[config.mk]
export PLATFORM = asap7
export DESIGN_NAME = mem_arbiter_rr
export DESIGN_NICKNAME = d
export VERILOG_FILES = /design/src/rtl/lc3b_types.sv /design/src/rtl/rr_priority_picker.sv /design/src/rtl/mem_arbiter_rr.sv
export SDC_FILE = /design/constraint.sdc
export NUM_CORES = 1
export LEC_CHECK = 0
export BUFFER_PORTS_ARGS = -buffer_cell BUFx2_ASAP7_75t_R
export CELL_PAD_IN_SITES_DETAIL_PLACEMENT = 1
export CELL_PAD_IN_SITES_GLOBAL_PLACEMENT = 2
export CORE_AREA = 1 1 22.9 23.1
export CORNER = BC
export CTS_CLUSTER_DIAMETER = 25
export CTS_CLUSTER_SIZE = 40
export DETAILED_ROUTE_END_ITERATION = 16
export DIE_AREA = 0 0 23.9 24.1
export PLACE_DENSITY = 0.81
export SYNTH_ARGS = -nofsm -noshare
export SYNTH_HDL_FRONTEND = slang
export SYNTH_SLANG_ARGS = --single-unit
[constraint.sdc]
# times in ps, capacitances in fF
create_clock -name clk -period 140 [get_ports clk]
set_input_delay 21 -clock clk [delete_from_list [all_inputs] [get_ports clk]]
set_output_delay 21 -clock clk [all_outputs]
set_load 2 [all_outputs]
[src/rtl/lc3b_types.sv]
// Shared widths, arbiter state type and index-width helper for the memory arbiter.
package lc3b_types;

  localparam int LC3B_WORD_WIDTH = 16;
  localparam int LC3B_LINE_WIDTH = 128;

  typedef enum logic {
    IDLE = 1'b0,
    BUSY = 1'b1
  } arb_state_t;

  // Port-index width; never below one bit so a 2-port arbiter still has an index.
  function automatic int idx_width(input int n);
    return (n > 2) ? $clog2(n) : 1;
  endfunction

endpackage

[src/rtl/rr_priority_picker.sv]
// Combinational rotating priority encoder: first pending port at or after start_idx,
// wrapping, optionally skipping excl_idx. Zero latency, no state.
module rr_priority_picker
  import lc3b_types::*;
#(
  parameter int NUM_PORTS = 2,
  localparam int IW = idx_width(NUM_PORTS)
) (
  input  logic [NUM_PORTS-1:0] pending,
  input  logic [IW-1:0]        start_idx,
  input  logic                 excl_en,
  input  logic [IW-1:0]        excl_idx,
  output logic                 win_vld,
  output logic [IW-1:0]        win_idx
);

  logic [IW:0] cand;

  always_comb begin
    win_vld = 1'b0;
    win_idx = '0;
    cand    = '0;
    for (int k = 0; k < NUM_PORTS; k++) begin
      cand = {1'b0, start_idx} + (IW+1)'(k);
      if (cand >= (IW+1)'(NUM_PORTS)) cand = cand - (IW+1)'(NUM_PORTS);
      if (!win_vld && pending[cand[IW-1:0]] &&
          !(excl_en && (cand[IW-1:0] == excl_idx))) begin
        win_vld = 1'b1;
        win_idx = cand[IW-1:0];
      end
    end
  end

endmodule

[src/rtl/mem_arbiter_rr.sv]
// N-port memory arbiter: one grant held until mem_resp, 1-cycle grant latency from IDLE,
// back-to-back handoff on resp. Round-robin; ARB_FIXED_PRIORITY_EN selects lowest-index-first.
module mem_arbiter_rr
  import lc3b_types::*;
#(
  parameter int NUM_PORTS  = 2,
  parameter int ADDR_WIDTH = LC3B_WORD_WIDTH,
  parameter int DATA_WIDTH = LC3B_LINE_WIDTH
) (
  input  logic                             clk,
  input  logic                             rst,
  input  logic [NUM_PORTS-1:0]             req_read,
  input  logic [NUM_PORTS-1:0]             req_write,
  input  logic [NUM_PORTS*ADDR_WIDTH-1:0]  req_address,
  input  logic [NUM_PORTS*DATA_WIDTH-1:0]  req_wdata,
  output logic [NUM_PORTS-1:0]             req_resp,
  output logic [DATA_WIDTH-1:0]            req_rdata,
  output logic                             mem_read,
  output logic                             mem_write,
  output logic [ADDR_WIDTH-1:0]            mem_address,
  output logic [DATA_WIDTH-1:0]            mem_wdata,
  input  logic                             mem_resp,
  input  logic [DATA_WIDTH-1:0]            mem_rdata
);

  localparam int IW = idx_width(NUM_PORTS);
  localparam logic [IW-1:0] LAST_PORT = IW'(NUM_PORTS - 1);

  arb_state_t            state_q, state_d;
  logic [IW-1:0]         grant_q, grant_d;
  logic [IW-1:0]         last_q, last_d;
  logic [NUM_PORTS-1:0]  pending;
  logic [IW-1:0]         search_base, start_idx, win_idx;
  logic                  busy, win_vld;
  logic [ADDR_WIDTH-1:0] addr_arr  [NUM_PORTS];
  logic [DATA_WIDTH-1:0] wdata_arr [NUM_PORTS];

  for (genvar i = 0; i < NUM_PORTS; i++) begin : g_unpack
    assign addr_arr[i]  = req_address[i*ADDR_WIDTH +: ADDR_WIDTH];
    assign wdata_arr[i] = req_wdata[i*DATA_WIDTH +: DATA_WIDTH];
  end

  assign pending = req_read | req_write;
  assign busy    = (state_q == BUSY);

  // On a resp cycle the port being served becomes last, so search starts just past it.
  assign search_base = busy ? grant_q : last_q;
`ifdef ARB_FIXED_PRIORITY_EN
  assign start_idx = '0;
`else
  assign start_idx = (search_base == LAST_PORT) ? '0 : search_base + IW'(1);
`endif

  rr_priority_picker #(
    .NUM_PORTS (NUM_PORTS)
  ) u_picker (
    .pending   (pending),
    .start_idx (start_idx),
    .excl_en   (busy),
    .excl_idx  (grant_q),
    .win_vld   (win_vld),
    .win_idx   (win_idx)
  );

  always_comb begin
    state_d = state_q;
    grant_d = grant_q;
    last_d  = last_q;
    case (state_q)
      IDLE: begin
        if (win_vld) begin
          grant_d = win_idx;
          state_d = BUSY;
        end
      end
      BUSY: begin
        if (mem_resp) begin
          last_d = grant_q;
          if (win_vld) grant_d = win_idx;
          else         state_d = IDLE;
        end else if (!pending[grant_q]) begin
          state_d = IDLE;
        end
      end
      default: state_d = IDLE;
    endcase
  end

  always_ff @(posedge clk) begin
    if (rst) begin
      state_q <= IDLE;
      grant_q <= '0;
      last_q  <= LAST_PORT;
    end else begin
      state_q <= state_d;
      grant_q <= grant_d;
      last_q  <= last_d;
    end
  end

  // Control outputs are gated by rst so a reset cycle never issues a request or resp.
  always_comb begin
    req_resp = '0;
    if (busy && mem_resp && !rst) req_resp[grant_q] = 1'b1;
  end

  assign mem_read    = busy && !rst && !mem_resp && req_read[grant_q];
  assign mem_write   = busy && !rst && !mem_resp && req_write[grant_q];
  assign mem_address = addr_arr[grant_q];
  assign mem_wdata   = wdata_arr[grant_q];
  assign req_rdata   = mem_rdata;

endmodule

[asap7_excerpts/config.mk]
# From asap7/config.mk (excerpt)
# The design's config.mk overrides what is set with ?=.
export DONT_USE_CELLS          = *x1p*_ASAP7* *xp*_ASAP7*
export DONT_USE_CELLS          += SDF* ICG*
export IO_PLACER_H             ?= M4
export IO_PLACER_V             ?= M5
export MIN_ROUTING_LAYER       ?= M2
export MIN_CLK_ROUTING_LAYER   ?= M4
export MAX_ROUTING_LAYER       ?= M7
[asap7_excerpts/tech.lef]
# From asap7/lef/asap7_tech_1x_201209.lef (excerpt)
LAYER M1
  TYPE ROUTING ;
  DIRECTION VERTICAL ;
  PITCH 0.036 ;
  WIDTH 0.018 ;
END M1
LAYER M2
  TYPE ROUTING ;
  DIRECTION HORIZONTAL ;
  WIDTH 0.018 ;
  PITCH 0.045 0.036 ;
END M2
LAYER M3
  TYPE ROUTING ;
  DIRECTION VERTICAL ;
  PITCH 0.036 ;
  WIDTH 0.018 ;
END M3
LAYER M4
  TYPE ROUTING ;
  DIRECTION HORIZONTAL ;
  PITCH 0.048 ;
  WIDTH 0.024 ;
END M4
LAYER M5
  TYPE ROUTING ;
  DIRECTION VERTICAL ;
  PITCH 0.048 ;
  WIDTH 0.024 ;
END M5
LAYER M6
  TYPE ROUTING ;
  DIRECTION HORIZONTAL ;
  PITCH 0.064 ;
  WIDTH 0.032 ;
END M6
LAYER M7
  TYPE ROUTING ;
  DIRECTION VERTICAL ;
  PITCH 0.064 ;
  WIDTH 0.032 ;
  TYPE ROUTING ;
  DIRECTION VERTICAL ;
END M7
# From asap7/lef/asap7sc7p5t_28_R_1x_220121a.lef (excerpt)
SITE asap7sc7p5t
  CLASS CORE ;
  SIZE 0.054 BY 0.270 ;
END asap7sc7p5t
[asap7_excerpts/setRC.tcl]
# From asap7/setRC.tcl (excerpt)
# kohm/um and fF/um, for estimates until the routed wires are extracted.
set_layer_rc -layer M2 -resistance 4.62311E-02 -capacitance 1.84542E-01
set_layer_rc -layer M3 -resistance 3.63251E-02 -capacitance 1.53955E-01
set_layer_rc -layer M4 -resistance 2.03083E-02 -capacitance 1.89434E-01
set_layer_rc -layer M5 -resistance 1.93005E-02 -capacitance 1.71593E-01
set_layer_rc -layer M6 -resistance 1.18619E-02 -capacitance 1.76146E-01
set_layer_rc -layer M7 -resistance 1.25311E-02 -capacitance 1.47030E-01
set_wire_rc -signal -resistance 3.23151E-02 -capacitance 1.73323E-01
set_wire_rc -clock -resistance 5.13971E-02 -capacitance 1.44549E-01
[asap7_excerpts/cells.lib]
/* Parts of the Liberty data used for synthesis and timing (excerpt, values as in the source).
   Cells: for some kinds of gate, the type with the most instances after synthesis of the first run.
   It also covers part of the worst setup path after layout of the first run. Delay tables are given
   for some arcs of that path, cut to the rows and columns near its slews and loads. Of an arc's
   conditions, only those that set its delay on the path are kept. The other tables are samples, cut
   to their first index points. All files have the units and conditions of the first. Everything
   else is left out. */
/* asap7/lib/NLDM/asap7sc7p5t_AO_RVT_FF_nldm_211120.lib.gz */
library (asap7sc7p5t_AO_RVT_FF_nldm_211120) {
  delay_model : table_lookup;
  capacitive_load_unit (1,ff);
  leakage_power_unit : "1pW";
  time_unit : "1ps";
  voltage_unit : "1V";
  input_threshold_pct_fall : 50;
  input_threshold_pct_rise : 50;
  nom_temperature : 0;
  nom_voltage : 0.77;
  output_threshold_pct_fall : 50;
  output_threshold_pct_rise : 50;
  slew_lower_threshold_pct_fall : 10;
  slew_lower_threshold_pct_rise : 10;
  slew_upper_threshold_pct_fall : 90;
  slew_upper_threshold_pct_rise : 90;
  operating_conditions (PVT_0P77V_0C) {
    process : 1;
    temperature : 0;
    voltage : 0.77;
  }
  lu_table_template (delay_template_7x7_x1) {
    variable_1 : input_net_transition;
    variable_2 : total_output_net_capacitance;
  }
  power_lut_template (power_template_7x7_x1) {
    variable_1 : input_transition_time;
    variable_2 : total_output_net_capacitance;
  }
  cell (AO21x1_ASAP7_75t_R) {
    area : 0.08748;
    leakage_power () {
      value : 82.0151;
    }
    pin (Y) {
      direction : output;
      function : "(A1 * A2) + (B)";
      timing () {
        related_pin : "B";
        timing_sense : positive_unate;
        timing_type : combinational;
        when : "(!A1 * A2)";
        cell_fall (delay_template_7x7_x1) {
          index_1 ("5, 10");
          index_2 ("0.72, 1.44");
          values ( \
            "14.9859, 17.1689", \
            "16.1007, 18.2854" \
          );
        }
      }
      internal_power () {
        related_pin : "B";
        when : "(!A1 * !A2)";
        rise_power (power_template_7x7_x1) {
          index_1 ("5, 10, 20");
          index_2 ("0.72, 1.44");
          values ( \
            "0.124563, 0.130423", \
            "0.118582, 0.123404", \
            "0.11508, 0.119451" \
          );
        }
      }
    }
    pin (A1) {
      direction : input;
      capacitance : 0.620008;
    }
    pin (A2) {
      direction : input;
      capacitance : 0.634173;
    }
    pin (B) {
      direction : input;
      capacitance : 0.634463;
    }
  }
}
/* asap7/lib/NLDM/asap7sc7p5t_INVBUF_RVT_FF_nldm_220122.lib.gz */
library (asap7sc7p5t_INVBUF_RVT_FF_nldm_211120) {
  lu_table_template (delay_template_7x7_x1) {
    variable_1 : input_net_transition;
    variable_2 : total_output_net_capacitance;
  }
  cell (BUFx12f_ASAP7_75t_R) {
    area : 0.26244;
    pin (Y) {
      direction : output;
      function : "A";
      timing () {
        related_pin : "A";
        timing_sense : positive_unate;
        timing_type : combinational;
        cell_fall (delay_template_7x7_x1) {
          index_1 ("20, 40");
          index_2 ("11.52, 23.04, 46.08");
          values ( \
            "18.6264, 21.5805, 26.7748", \
            "23.0763, 26.1282, 31.413" \
          );
        }
      }
    }
    pin (A) {
      direction : input;
      capacitance : 2.60175;
    }
  }
  cell (BUFx2_ASAP7_75t_R) {
    area : 0.0729;
    leakage_power () {
      value : 86.9786;
    }
    pin (Y) {
      direction : output;
      function : "A";
      timing () {
        related_pin : "A";
        timing_sense : positive_unate;
        timing_type : combinational;
        cell_fall (delay_template_7x7_x1) {
          index_1 ("5, 10");
          index_2 ("1.44, 2.88");
          values ( \
            "13.3951, 15.6055", \
            "15.033, 17.2451" \
          );
        }
      }
    }
    pin (A) {
      direction : input;
      capacitance : 0.577042;
    }
  }
  cell (BUFx6f_ASAP7_75t_R) {
    area : 0.1458;
    pin (Y) {
      direction : output;
      function : "A";
      timing () {
        related_pin : "A";
        timing_sense : positive_unate;
        timing_type : combinational;
        cell_fall (delay_template_7x7_x1) {
          index_1 ("10, 20, 40");
          index_2 ("5.76, 11.52, 23.04");
          values ( \
            "14.9841, 17.745, 22.5971", \
            "18.0847, 20.795, 25.6444", \
            "22.59, 25.426, 30.38" \
          );
        }
      }
    }
    pin (A) {
      direction : input;
      capacitance : 1.33316;
    }
  }
}
/* asap7/lib/NLDM/asap7sc7p5t_SIMPLE_RVT_FF_nldm_211120.lib.gz */
library (asap7sc7p5t_SIMPLE_RVT_FF_nldm_250407) {
  lu_table_template (delay_template_7x7) {
    variable_1 : input_net_transition;
    variable_2 : total_output_net_capacitance;
  }
  power_lut_template (power_template_7x7) {
    variable_1 : input_transition_time;
    variable_2 : total_output_net_capacitance;
  }
  cell (AND2x2_ASAP7_75t_R) {
    area : 0.08748;
    cell_leakage_power : 91.3895;
    leakage_power () {
      value : 91.3895;
    }
    pin (Y) {
      direction : output;
      function : "(A * B)";
      timing () {
        related_pin : "A";
        timing_sense : positive_unate;
        timing_type : combinational;
        cell_fall (delay_template_7x7) {
          index_1 ("10, 20");
          index_2 ("1.44, 2.88");
          values ( \
            "16.4898, 18.7461", \
            "19.8157, 22.0731" \
          );
        }
      }
      internal_power () {
        related_pin : "B";
        rise_power (power_template_7x7) {
          index_1 ("5, 10");
          index_2 ("1.44, 2.88");
          values ( \
            "0.577474, 0.596758", \
            "0.568742, 0.585598" \
          );
        }
      }
    }
    pin (A) {
      direction : input;
      capacitance : 0.565527;
    }
    pin (B) {
      direction : input;
      capacitance : 0.577011;
    }
  }
  cell (OR3x1_ASAP7_75t_R) {
    area : 0.08748;
    cell_leakage_power : 72.8067;
    leakage_power () {
      value : 72.8067;
    }
    pin (Y) {
      direction : output;
      function : "(A) + (B) + (C)";
    }
    pin (A) {
      direction : input;
      capacitance : 0.653695;
    }
    pin (B) {
      direction : input;
      capacitance : 0.613187;
    }
    pin (C) {
      direction : input;
      capacitance : 0.646268;
    }
  }
}
/* asap7/lib/NLDM/asap7sc7p5t_SEQ_RVT_FF_nldm_220123.lib */
library (asap7sc7p5t_SEQ_RVT_FF_nldm_220123) {
  lu_table_template (delay_template_7x7) {
    variable_1 : input_net_transition;
    variable_2 : total_output_net_capacitance;
  }
  cell (DFFHQNx2_ASAP7_75t_R) {
    area : 0.30618;
    pin (QN) {
      direction : output;
      function : "IQN";
      timing () {
        related_pin : "CLK";
        timing_sense : non_unate;
        timing_type : rising_edge;
        cell_fall (delay_template_7x7) {
          index_1 ("5, 10");
          index_2 ("2.88, 5.76, 11.52, 23.04");
          values ( \
            "43.9944, 50.5164, 60.307, 76.102", \
            "45.5373, 52.0612, 61.8517, 77.669" \
          );
        }
      }
    }
    pin (CLK) {
      direction : input;
      capacitance : 0.521959;
    }
    pin (D) {
      direction : input;
      capacitance : 0.621553;
    }
    ff (IQN,IQNN) {
      clocked_on : "CLK";
      next_state : "!D";
    }
  }
}
* Yosys cells after proc, flatten, opt, wreduce, memory -nomap -nowiden
Cells that the tools add are included.
Storage, ports and cells: register bits 3, latch bits 0, memory bits (writable) 0, bits in read-only memories 0, memories 0
Cells by class: add/sub/neg operators 4, $mul 0, divide/modulo/power cells 0, magnitude comparators 7, equal/unequal tests 3, shift operators 0, multiplexer cells 34, bitwise logic cells 3, reductions and logical operators 18
Operator list (count):
- $mux W128 | 3
- $mux W16 | 3
- $mux W1 | 24
- $logic_and A1 B1 Y1 | 12
- $lt A1 B2 Y1 const B | 3
- $logic_not A1 Y1 | 5
- $ge A2 B2 Y1 const B | 2
- $pmux W1 S2 | 2
- $add A1 B1 Y2 const B | 1
- $eq A1 B1 Y1 | 2
- $ge A1 B2 Y1 const B | 1
- $mux W2 | 1
- $ne A2 B2 Y1 const B | 1
- $not A1 Y2 | 1
- $or A2 B2 Y2 | 1
- $reduce_and A2 Y1 | 1
- $sub A1 B1 Y1 const B | 2
- $add A1 B1 Y1 const B | 1
- $demux W1 S1 | 1
- $ge A1 B1 Y1 const B | 1
- $not A1 Y1 | 1

* Logic depth before layout (Yosys ltp)
Gate-level depths: netlist of the first run.
depth in word-level cells 17, gate-level depth with buffers 5, mapped depth without buffers 4

* By module
Synthesis of the first run repeated with hierarchy kept, for this count alone.
Second synthesis, totals: cell total of the unflattened synthesis 487, area, all modules 42.092 um^2
By module, submodules not included:
- mem_arbiter_rr | instances 1, cells an instance 480, area an instance 41.509 um^2, seq. area each 0.875 um^2
- rr_priority_picker | instances 1, cells an instance 7, area an instance 0.583 um^2, seq. area each 0.000 um^2

* Worst setup path after synthesis of the first run
No wires, ideal clock.
path type flip-flop to output port, start register grant_q, end output port mem_address[0], data arrival time 121.0 ps, data required time 119.0 ps, setup slack -2.0 ps, stages on the path, launching flop included 6, path buffers 3, cells stage by stage DFFHQNx1 BUFx6f INVx3 BUFx3 BUFx3 AO21x1
Between the ends: longest elaborated chain between the ends 4
RTL lines:
- start: declaration | line mem_arbiter_rr.sv:30 | logic [IW-1:0] grant_q, grant_d;
- start signal: assignment | line mem_arbiter_rr.sv:96 | grant_q <= grant_d;
- $not A1 Y2 (not written as such) | line mem_arbiter_rr.sv:109 | assign mem_address = addr_arr[grant_q];
- $mux W16 (not written as such) (3 in a row) | line mem_arbiter_rr.sv:109
- end: declaration | line mem_arbiter_rr.sv:20 | output logic [ADDR_WIDTH-1:0] mem_address,
No other way between the ends. The select of a mux whose other input is x is not followed.

* Worst setup path after layout of the first run
start register grant_q, end output port mem_wdata[25]
Between the ends: longest elaborated chain between the ends 4
RTL lines:
- $not A1 Y2 (not written as such) | line mem_arbiter_rr.sv:110 | assign mem_wdata = wdata_arr[grant_q];
- $mux W128 (not written as such) (3 in a row) | line mem_arbiter_rr.sv:110
- end: declaration | line mem_arbiter_rr.sv:21 | output logic [DATA_WIDTH-1:0] mem_wdata,
No other way between the ends. The select of a mux whose other input is x is not followed.

* The excerpt's cells in the synthesized netlist of the first run
Cells by type:
- AO21x1 | count 147, area 12.860 um^2
- AND2x2 | count 146, area 12.772 um^2
- BUFx2 | count 132, area 9.623 um^2
- OR3x1 | count 4, area 0.350 um^2
- BUFx6f | count 3, area 0.437 um^2
- BUFx12f | count 2, area 0.525 um^2
- types not in the excerpt (15) | count 53, area 5.482 um^2
- total | count 487, area 42.049 um^2

* Worst setup path after layout of the first run, arc by arc
Loads are pin plus wire capacitance. Wire resistance can move a delay away from a plain table lookup.
Start of the path: path type flip-flop to output port, launch clock arrival 30.3 ps
Arc by arc:
- DFFHQNx2 | pins CLK to QN, edge in and out rise to fall, wire delay to the input 0.0 ps, input slew 6.4 ps, fanout 4, load 6.26 fF, cell delay 51.6 ps
- BUFx6f | pins A to Y, edge in and out fall to fall, wire delay to the input 0.5 ps, input slew 30.6 ps, fanout 8, load 16.41 fF, cell delay 22.9 ps
- BUFx12f | pins A to Y, edge in and out fall to fall, wire delay to the input 5.6 ps, input slew 26.3 ps, fanout 10, load 12.96 fF, cell delay 18.2 ps
- AND2x2 | pins A to Y, edge in and out fall to fall, wire delay to the input 4.4 ps, input slew 18.3 ps, fanout 1, load 0.68 fF, cell delay 18.0 ps
- AO21x1 | pins B to Y, edge in and out fall to fall, wire delay to the input 0.0 ps, input slew 5.5 ps, fanout 1, load 0.89 fF, cell delay 15.6 ps
- BUFx2 | pins A to Y, edge in and out fall to fall, wire delay to the input 0.1 ps, input slew 8.0 ps, fanout 1, load 2.19 fF, cell delay 15.4 ps
At the end point: data arrival time 183.0 ps, data required time 119.0 ps, setup slack -64.0 ps

==> results of run 1 <==
power breakdown:
group / total [mW] / switching [mW] / leakage [nW] / internal [mW]
logic: 1.50 / 0.579 / 56.7 / 0.925
clock network: 0.125 / 0.0195 / 0.500 / 0.105
registers: 0.0478 / 0.00845 / 0.488 / 0.0394
per-layer routing:
layer	vias to the layer above	share of wire (%)	global-route usage, %
M6	8	3.6	1.89
M5	102	13	3.14
M4	387	16	2.98
M2	2631	30	8.83
M7	-	0	0
M1	2121	-	-
M3	592	37	7.92
logic make-up after synthesis:
logic type / synth area share [%]
buffers and inverters: 31.5
and+or+nand+nor: 34.5
AOI/OAI and AO/OA: 31.9
DFF: 2.08
worst paths after layout:
kind	startpoint	to	slack, ps	cells past startpoint
worst max-delay path	grant_q	mem_wdata[25]	-64	5
worst min-delay path	rst	last_q	10	2
worst max register to register	grant_q	grant_q	-46	7
worst min register to register	last_q	last_q	49	2
placed cells by master, fill, tap and decap left out, types with 3 or more instances in the layout:
cell / instances
AND2x4: 27
AND2x2: 119
BUFx8: 4
BUFx16f: 3
OR3x1: 4
BUFx6f: 14
INVx1: 4
AO21x1: 147
BUFx3: 76
BUFx12f: 16
BUFx2: 375
AND3x1: 6
NOR2x1: 3
registers in the layout, summed over array words and instances (netlist names):
signal   cells
last_q       1
busy         1
grant_q      1
what timing repair did:
action,4_1_cts,5_1_grt
setup endpoints to repair,150,151
setup buffers,11,5
pin swaps,36,21
gates cloned,11,6
resized for setup,86,72
through the flow:
step	setup TNS [ps]	power, mW
after detailed placement	-4669	1.28
after global routing	-9702	1.74
after floorplan	-179	0.912
after CTS	-8778	1.60
after global placement	-4491	1.28
final	-8722	1.68
layout make-up:
type | count | share of cell area (%)
tap | 162 | 6.07
clock buffer | 4 | 0.768
inverter | 5 | 0.337
multi-input combinational | 317 | 37.9
timing repair buffer | 486 | 53.8
sequential | 3 | 1.14
==> out/results.txt, run 1 <==
Fillers - 2,338
Synth async-reset ratio - 0%
Setup violators final - 150
Router iterations before antenna repair - 2
Slew headroom - 84.0%
Grt total ovfl - 0
Slowest cell delay on critical path - 52 ps
Synth warn - 1
Worst Path Arrival - 183 ps
Final worst path period need - 204 ps
Vias - 5,841
Worst slack, placed - -43.0 ps
Largest net degree at the start of global routing - 32
Area after DPL - 68.3 um2
CTS HTree Levels - 1
Status - complete, but fails checks
First-pass GRT wire length - 3440 um
Synth cell types - 21
Startpoint Class - flop
Worst-margin pin slew - 51.2 ps
IO Port Bufs - 442
Worst-path cell chain - BUFx6f > BUFx12f > AND2x2 > AO21x1 > BUFx2
Worst hold-check path type - primary input to flop
#FFs+latches synth - 3
Top Ports - 699
Routed len/inst - 2.68 um
Register area - 0.889 um2
Worst ir drop on vdd - 4.90 mV
Die width - 23.9 um
Fin worst setup slack - -64.0 ps
Clk slew on worst S/H paths - 6 ps
RSZ-0062 raised after global routing - true
Top cells by count, synth - AO21x1, AND2x2, BUFx2
FMAX - 4.90 GHz
Clock skew - 0.348 ps
Number of global-route vias before repair - 5,795
Dpl cells - 945
Final hold slack - 10.2 ps
CP top delay family - buffers and inverters
Core Footprint - 478 um2
RePlAce Congestion - 0.582
Final Max Tran Viols - 0
Post-Syn Instances - 487
Wl on M2 - 786 um
CP Buf/Inv Count - 3
Synth Area per Inst - 0.0863 um2
Post-route DRC violation count - 0
Clock sink count - 3
Most frequent cell after synthesis - AO21x1
Finished Cell Area - 77.8 um2
Final #Nets - 1,239
PwrDens - 21,500 nW/um2
CTS max path bufs - 2
Required @ worst endpoint - 119 ps
Via density - 5.98
Critical path capture point type - output pin
Synth Cell Area - 42.0 um2
Largest area contributor in the synthesized netlist - AO21x1
Initial DRC Count - 54
Critical path class - flop to output pin
Share of the synthesized area in the top cell type - 30.6%
Row Count - 81
Post-DRT Antenna Nets - 0
Worst-Skew Late Latency - 30 ps
Final Hold Fails - 0
Failing checks - setup timing
N_diodes - 0
Final design utilization - 16.3%
Tcrit/Tclk final - 146%
GRT Util Overall - 4.78%
Root Buffer - BUFx8
Part of the Yosys area used for sequential elements - 2.08%
Multi-input gate area - 29.5 um2
Share of cells above drive strength 1 - 78.8%
CTS buffer count - 3
Crit-path slowest cell - DFFHQNx2
Top FF cell, synth - DFFHQNx1
M4 WL post-DR - 419 um
Max Fanout on Critical Path - 10
Area contributors post-synth - AO21x1, AND2x2, BUFx2, BUFx3, BUFx4f
Max_cap viols - 0
Post-DP HPWL - 2110 um
Finished Layout Cells - 977
M3 WL - 969 um
CTS tree - done
Synthesis-to-layout area growth - 85.1%
Drt total wl - 2620 um
Cts hold-fix bufs - 0
Chip Height - 24.1 um
Syn Nets - 910
Initial Util - 8.79%
LEAKAGE - 57.6 nW
Die area - 576 um2
No activity file was read; power rests on OpenSTA's default activity.
==> inputs of run 2 (changes only) <==
CORE_AREA = unset   (was 1 1 22.9 23.1)
CORE_ASPECT_RATIO = 2   (was unset)
CORE_MARGIN = 1   (was unset)
CORE_UTILIZATION = 10   (was unset)
DIE_AREA = unset   (was 0 0 23.9 24.1)
PLACE_DENSITY = 0.9   (was 0.81)
==> run 2 against run 1 <==
Net effect: the run still ends with setup timing unresolved; core utilization grew 1.5 points; sequential share of layout area rose by 0.076 points; global-route usage rose by 2.9 points; maximum frequency fell by 2.5%; register-to-register slack better by 19 ps; final cell count is 4.0% higher; final area decreased by 4.7%; total power shrank 7.3%; clock skew hardly changed; via count down 2.9%; sequential power down 0.8%; clock power about the same; critical path type unchanged; largest power group unchanged.
==> out/results.txt, run 2 (synthesis results as in run 1) <==
Fillers - 2,215 (-5.3%)
First-pass GRT wire length - 4420 um (+28%)
Worst-margin pin slew - 51.3 ps (+0.152 ps)
FMAX - 4.78 GHz (-2.5%)
Tcrit/Tclk final - 149% (+3.7 points)
Flop pwr share - 3.0% (about the same)
Die width - 16.5 um (-31%)
Post-DRT Antenna Nets - 0 (unchanged)
Area after DPL - 69.9 um2 (+2.3%)
CTS max path bufs - 2 (unchanged)
Clk slew on worst S/H paths - 7 ps (about the same)
Root Buffer - BUFx8
Worst r2r src - grant_q
Finished Cell Area - 74.2 um2 (-4.7%)
Multi-input gate area - 28.6 um2 (-3.2%)
Failing checks - setup timing
IO Port Bufs - 442 (unchanged)
Chip Height - 31.0 um (+29%)
Final hold slack - 11.2 ps (+0.970 ps)
Register area - 0.904 um2 (+1.6%)
Grt total ovfl - 0 (unchanged)
Combinational share of power - 88.7% (-1.0 points)
Post-route DRC violation count - 0 (unchanged)
Most frequent cells in the layout - BUFx2, AO21x1, AND2x2, BUFx3, AND2x4
Worst ir drop on vdd - 3.61 mV (-26%)
CTS tree - done
Setup violators final - 151 (+0.67%)
GRT Util Overall - 7.65% (+2.9 points)
Initial DRC Count - 80 (+48%)
Top Ports - 699 (unchanged)
Status - complete, but fails checks
RSZ-0062 raised after global routing - true
RePlAce Congestion - 0.619 (+6.5%)
Clock sink count - 3 (unchanged)
Clock skew - 0.340 ps (-0.00786 ps)
N_diodes - 0 (unchanged)
R2r setup slk - -27 ps (+19 ps)
Share of cells above drive strength 1 - 78.4% (-0.34 points)
Final Hold Fails - 0 (unchanged)
CTS buffer count - 3 (unchanged)
LEAKAGE - 50.6 nW (-12%)
RR Endpoint - grant_q
Largest net degree at the start of global routing - 31 (-3.1%)
Die area - 511 um2 (-11%)
Startpoint Class - flop
Vias - 5,670 (-2.9%)
Overall Power - 1.55 mW (-7.3%)
Worst slack, placed - -40.7 ps (+2.29 ps)
Switching pwr - 611 uW (+0.70%)
Routed len/inst - 3.39 um (+27%)
Slew headroom - 84.0% (about the same)
Via density - 5.58 (-6.7%)
Post-DP HPWL - 3130 um (+48%)
Synthesis-to-layout area growth - 76.4%
Worst hold-check path type - primary input to flop
Fin worst setup slack - -69.2 ps (-5.24 ps)
CTS HTree Levels - 1 (unchanged)
Required @ worst endpoint - 119 ps (about the same)
Critical path capture point type - output pin
Max_cap viols - 0 (unchanged)
Most common cell after layout, fill and taps aside - BUFx2
Number of global-route vias before repair - 6,035 (+4.1%)
Final Max Tran Viols - 0 (unchanged)
Final #Nets - 1,226 (-1.0%)
R2r worst-path depth - 6 (-1)
Worst setup path start - grant_q
Switching Share - 39.3% (+3.1 points)
Critical path class - flop to output pin
Drt total wl - 3440 um (+32%)
Max Fanout on Critical Path - 7 (-3)
Core Footprint - 418 um2 (-13%)
Critical Path End - mem_address[9]
Final worst path period need - 209 ps (+5.24 ps)
Router iterations before antenna repair - 2 (unchanged)
P_int - 943 uW (-12%)
Row Count - 107 (+32%)
Power share of the clock group - 8.2% (+0.8 points)
Worst Path Arrival - 188 ps (+5 ps)
Initial Util - 10.1% (+1.3 points)
Worst-Skew Late Latency - 31 ps (about the same)
PwrDens - 21,000 nW/um2 (-2.7%)
[run 2: per-stage QoR]
| stage | setup TNS [ps] | instances | util, % |
|---|---|---|---|
| after floorplan | -179 | 487 | - |
| after global placement | -4927 | 1003 | 16.7 |
| after detailed placement | -4967 | 1003 | 16.7 |
| after CTS | -9245 | 1015 | 17.6 |
| after global routing | -10385 | 1016 | 17.7 |
| final | -9438 | 1016 | 17.7 |
[run 2: layout make-up]
type	instances	area share (%)
clock buffers	4	0.806
inverters	5	0.432
multi-input cells	317	38.5
flip-flops and latches	3	1.22
well taps	214	8.41
repair buffers	472	50.5
repair inverters	1	0.118
[run 2: worst min path at each step]
| stage | endpoint | cells after the start | slack [ps] | from |
|---|---|---|---|---|
| after floorplan | last_q | 1 | 23 | rst |
| after global placement | req_rdata[100] | 0 | 42 | mem_rdata[100] |
| after detailed placement | req_rdata[100] | 0 | 42 | mem_rdata[100] |
| after CTS | last_q | 2 | 11 | rst |
| after global routing | last_q | 2 | 12 | rst |
| final | last_q | 2 | 11 | rst |
[run 2: worst max-delay path, cell delays in order (launching register included)]
cell and delay, ps:
DFFHQNx3 50, BUFx12f 19, INVx8 8, BUFx12f 14
BUFx6f 21, AO21x1 16, BUFx3 14
[run 2: what timing repair did]
item | in CTS | in global routing
setup endpoints to repair | 151 | 151
hold buffers | 0 | 0
pin swaps | 13 | 11
setup buffers | 2 | 0
cloned | 6 | 1
gates resized for setup | 76 | 13
hold endpoints to repair | 0 | 0
[run 2: power groups by stage]
stage / sequential (mW) / combinational (mW) / clock, mW
after floorplan: 0.0414 / 0.871 / 0
after detailed placement: 0.0470 / 1.28 / 0
after global routing: 0.0477 / 1.45 / 0.132
after global placement: 0.0468 / 1.27 / 0
after CTS: 0.0473 / 1.39 / 0.129
final: 0.0474 / 1.38 / 0.128
[run 2: per-layer routing]
layer  track usage, %  wire [um]  vias up
M1                  -          -     2095
M2               10.8        874     2549
M3               12.8       1280      601
M4               7.23        709      409
M7                  0          0        -
M6             0.0253          1        2
M5               7.81        576       14
==> inputs of run 3 (changes only) <==
ABC_AREA = 1   (was unset)
SLEW_MARGIN = 0   (was unset)
==> run 3 against run 2 <==
Net effect: the flow still finishes with violations (setup timing); total power fell by 4.9%; count of clock-buffer cells in the layout did not move; synthesized cell count grew 1.4%; clock skew about the same; maximum frequency up 4.3%; hold slack gained 14 ps; wire length is 13% lower; first-iteration DRC count down 70%; global-route usage shrank 1.3 points; register-to-register slack got worse by 3 ps; critical endpoint is now mem_address[2].
==> out/results.txt, run 3 <==
Wl on M2 - 758 um (-13%)
First-pass GRT wire length - 3840 um (-13%)
Share of cells above drive strength 1 - 78.3% (-0.13 points)
CTS tree - done
Status - complete, but fails checks
Setup violators final - 151 (unchanged)
Synth Area per Inst - 0.0853 um2 (-1.2%)
RR Endpoint - grant_q
Finished Cell Area - 74.5 um2 (+0.41%)
IO Port Bufs - 442 (unchanged)
Initial Util - 10.1% (+0.024 points)
Post-synthesis compound-gate area fraction - 33.4% (+1.5 points)
Hold Path Depth - 4 (+2)
Die width - 16.5 um (+0.11%)
LEAKAGE - 50.5 nW (-0.17%)
Final Hold Fails - 0 (unchanged)
Share of the synthesized area in the top cell type - 30.7% (+0.13 points)
Most common cell after layout, fill and taps aside - BUFx2
Finished Layout Cells - 1,025 (+0.89%)
Final Max Tran Viols - 0 (unchanged)
CTS HTree Levels - 1 (unchanged)
Routed len/inst - 2.91 um (-14%)
Max Fanout on Critical Path - 17 (+10)
Failing checks - setup timing
Drt total wl - 2980 um (-13%)
N_diodes - 0 (unchanged)
Final hold slack - 24.8 ps (+13.6 ps)
Worst-margin pin slew - 41.9 ps (-9.48 ps)
Required @ worst endpoint - 119 ps (about the same)
Clk slew on worst S/H paths - 7 ps (about the same)
#FFs+latches synth - 3 (unchanged)
Chip Height - 31.0 um (+0.12%)
PwrDens - 19,800 nW/um2 (-5.3%)
Top FF cell, synth - DFFHQNx1
Cts hold-fix bufs - 0 (unchanged)
Clock skew - 0.388 ps (+0.0486 ps)
CTS max path bufs - 2 (unchanged)
Post-DP HPWL - 2720 um (-13%)
Most frequent cell after synthesis - AO21x1
Adder-Cell Fraction of Synth Area - 0% (unchanged)
Worst-Skew Late Latency - 31 ps (about the same)
GRT Max-Usage Layer - M3
Critical path class - flop to output pin
CTS buffer count - 3 (unchanged)
Worst r2r src - grant_q
Vias - 5,762 (+1.6%)
Slew headroom - 86.9% (+3.0 points)
Worst Path Arrival - 180 ps (-9 ps)
Die area - 513 um2 (+0.23%)
Fin worst setup slack - -60.5 ps (+8.68 ps)
Number of global-route vias before repair - 5,812 (-3.7%)
Largest net degree at the start of global routing - 29 (-6.5%)
Post-DRT Antenna Nets - 0 (unchanged)
FMAX - 4.99 GHz (+4.3%)
Top cells by count, synth - AO21x1, AND2x2, BUFx2
Final design utilization - 17.8% (+0.073 points)
Max_cap viols - 0 (unchanged)
Core Footprint - 418 um2 (unchanged)
Area contributors post-synth - AO21x1, AND2x2, BUFx2, BUFx4f, DFFHQNx1
Via density - 5.62 (+0.73%)
Grt total ovfl - 0 (unchanged)
Worst hold-check path type - primary input to flop
Post-Syn Instances - 494 (+1.4%)
Router iterations before antenna repair - 2 (unchanged)
Dpl cells - 1,011 (+0.80%)
Synth Cell Area - 42.2 um2 (+0.24%)
Synth cell types - 17 (-19%)
R2r setup slk - -29 ps (-3 ps)
Final worst path period need - 201 ps (-8.68 ps)
Syn Nets - 917 (+0.77%)
M3 usage - 12.6% (-0.25 points)
Post-synthesis xor/xnor area fraction - 0% (unchanged)
Part of the Yosys area used for sequential elements - 2.08% (-0.0050 points)
RSZ-0062 raised after global routing - true
Hold path endpoint - last_q
Simple-gate share of the synthesized area - 34.1% (-0.39 points)
RePlAce Congestion - 0.612 (-1.3%)
Worst ir drop on vdd - 3.69 mV (+2.2%)
Post-route DRC violation count - 0 (unchanged)
Worst slack, placed - -28.3 ps (+12.4 ps)
Tcrit/Tclk final - 143% (-6.2 points)
Clock sink count - 3 (unchanged)
GRT Util Overall - 6.32% (-1.3 points)
Area after DPL - 71.0 um2 (+1.5%)
Row Count - 107 (unchanged)
Startpoint Class - flop
Final #Nets - 1,235 (+0.73%)
Most frequent cells in the layout - BUFx2, AO21x1, AND2x2, BUFx3, BUFx6f
Synth async-reset ratio - 0% (unchanged)
M3 WL - 1290 um (+0.94%)
Combinational family with the most area after synthesis - simple AND/OR/NAND/NOR gates
R2r worst-path depth - 8 (+2)
Global Route M4 Usage - 5.05% (-2.2 points)
M2 GRT Util - 9.38% (-1.4 points)
Largest area contributor in the synthesized netlist - AO21x1
Hold Crit Start - mem_resp
Synth warn - 1 (unchanged)
Critical path capture point type - output pin
Root Buffer - BUFx8
Top Ports - 699 (unchanged)
Initial DRC Count - 24 (-70%)
M4 WL post-DR - 604 um (-15%)
Synthesis-to-layout area growth - 76.7%
[run 3: through the flow]
step / total power [mW] / setup TNS, ps
finish: 1.48 / -8003
global route: 1.53 / -8723
CTS: 1.42 / -7888
detailed placement: 1.28 / -3096
global placement: 1.27 / -2996
floorplan: 0.884 / -652
[run 3: worst max path at each step]
stage               slack (ps)  startpoint        endpoint
global placement           -28     grant_q   mem_wdata[45]
floorplan                   -6     grant_q  mem_address[0]
global route               -64     grant_q    mem_wdata[4]
detailed placement         -28     grant_q   mem_wdata[45]
finish                     -61     grant_q  mem_address[2]
CTS                        -58     grant_q   mem_wdata[27]
[run 3: cells by family after synthesis]
group,count (synthesis)
AND/OR/NAND/NOR,163
AO/OA/AOI/OAI,158
flip-flops,3
buffers and inverters,170
[run 3: layer usage]
| layer | up-vias | part of all wire [%] |
|---|---|---|
| M4 | 259 | 20 |
| M3 | 565 | 43 |
| M5 | 90 | 8.7 |
| M2 | 2738 | 25 |
| M7 | - | 0 |
| M1 | 2110 | - |
| M6 | 0 | 2.2 |
[run 3: cell type report]
| type | count | area (um2) |
|---|---|---|
| inverter | 9 | 0.496 |
| clock buffer | 4 | 0.598 |
| sequential | 3 | 0.889 |
| multi-input combinational | 321 | 29.2 |
| fill | 2186 | 344 |
| timing repair buffer | 474 | 37.0 |
| tap | 214 | 6.24 |
[run 3: power by group]
group	switching, mW	internal [mW]	total, mW
Clock	0.0207	0.105	0.126
Sequential	0.00373	0.0379	0.0417
Combinational	0.553	0.756	1.31
[run 3: worst max-delay path, stage by stage (launching register included)]
cell and delay [ps]:
DFFHQNx2 47, BUFx6f 21, BUFx6f 20, AND2x2 18
AO21x1 19, BUFx2 18
[run 3: repair_timing]
item / in CTS / in global routing
setup endpoints to repair: 150 / 151
gates cloned: 0 / 6
gates resized for setup: 3 / 43
setup buffers: 1 / 3
endpoints found under the hold margin: 0 / 0
pin swaps: 0 / 2
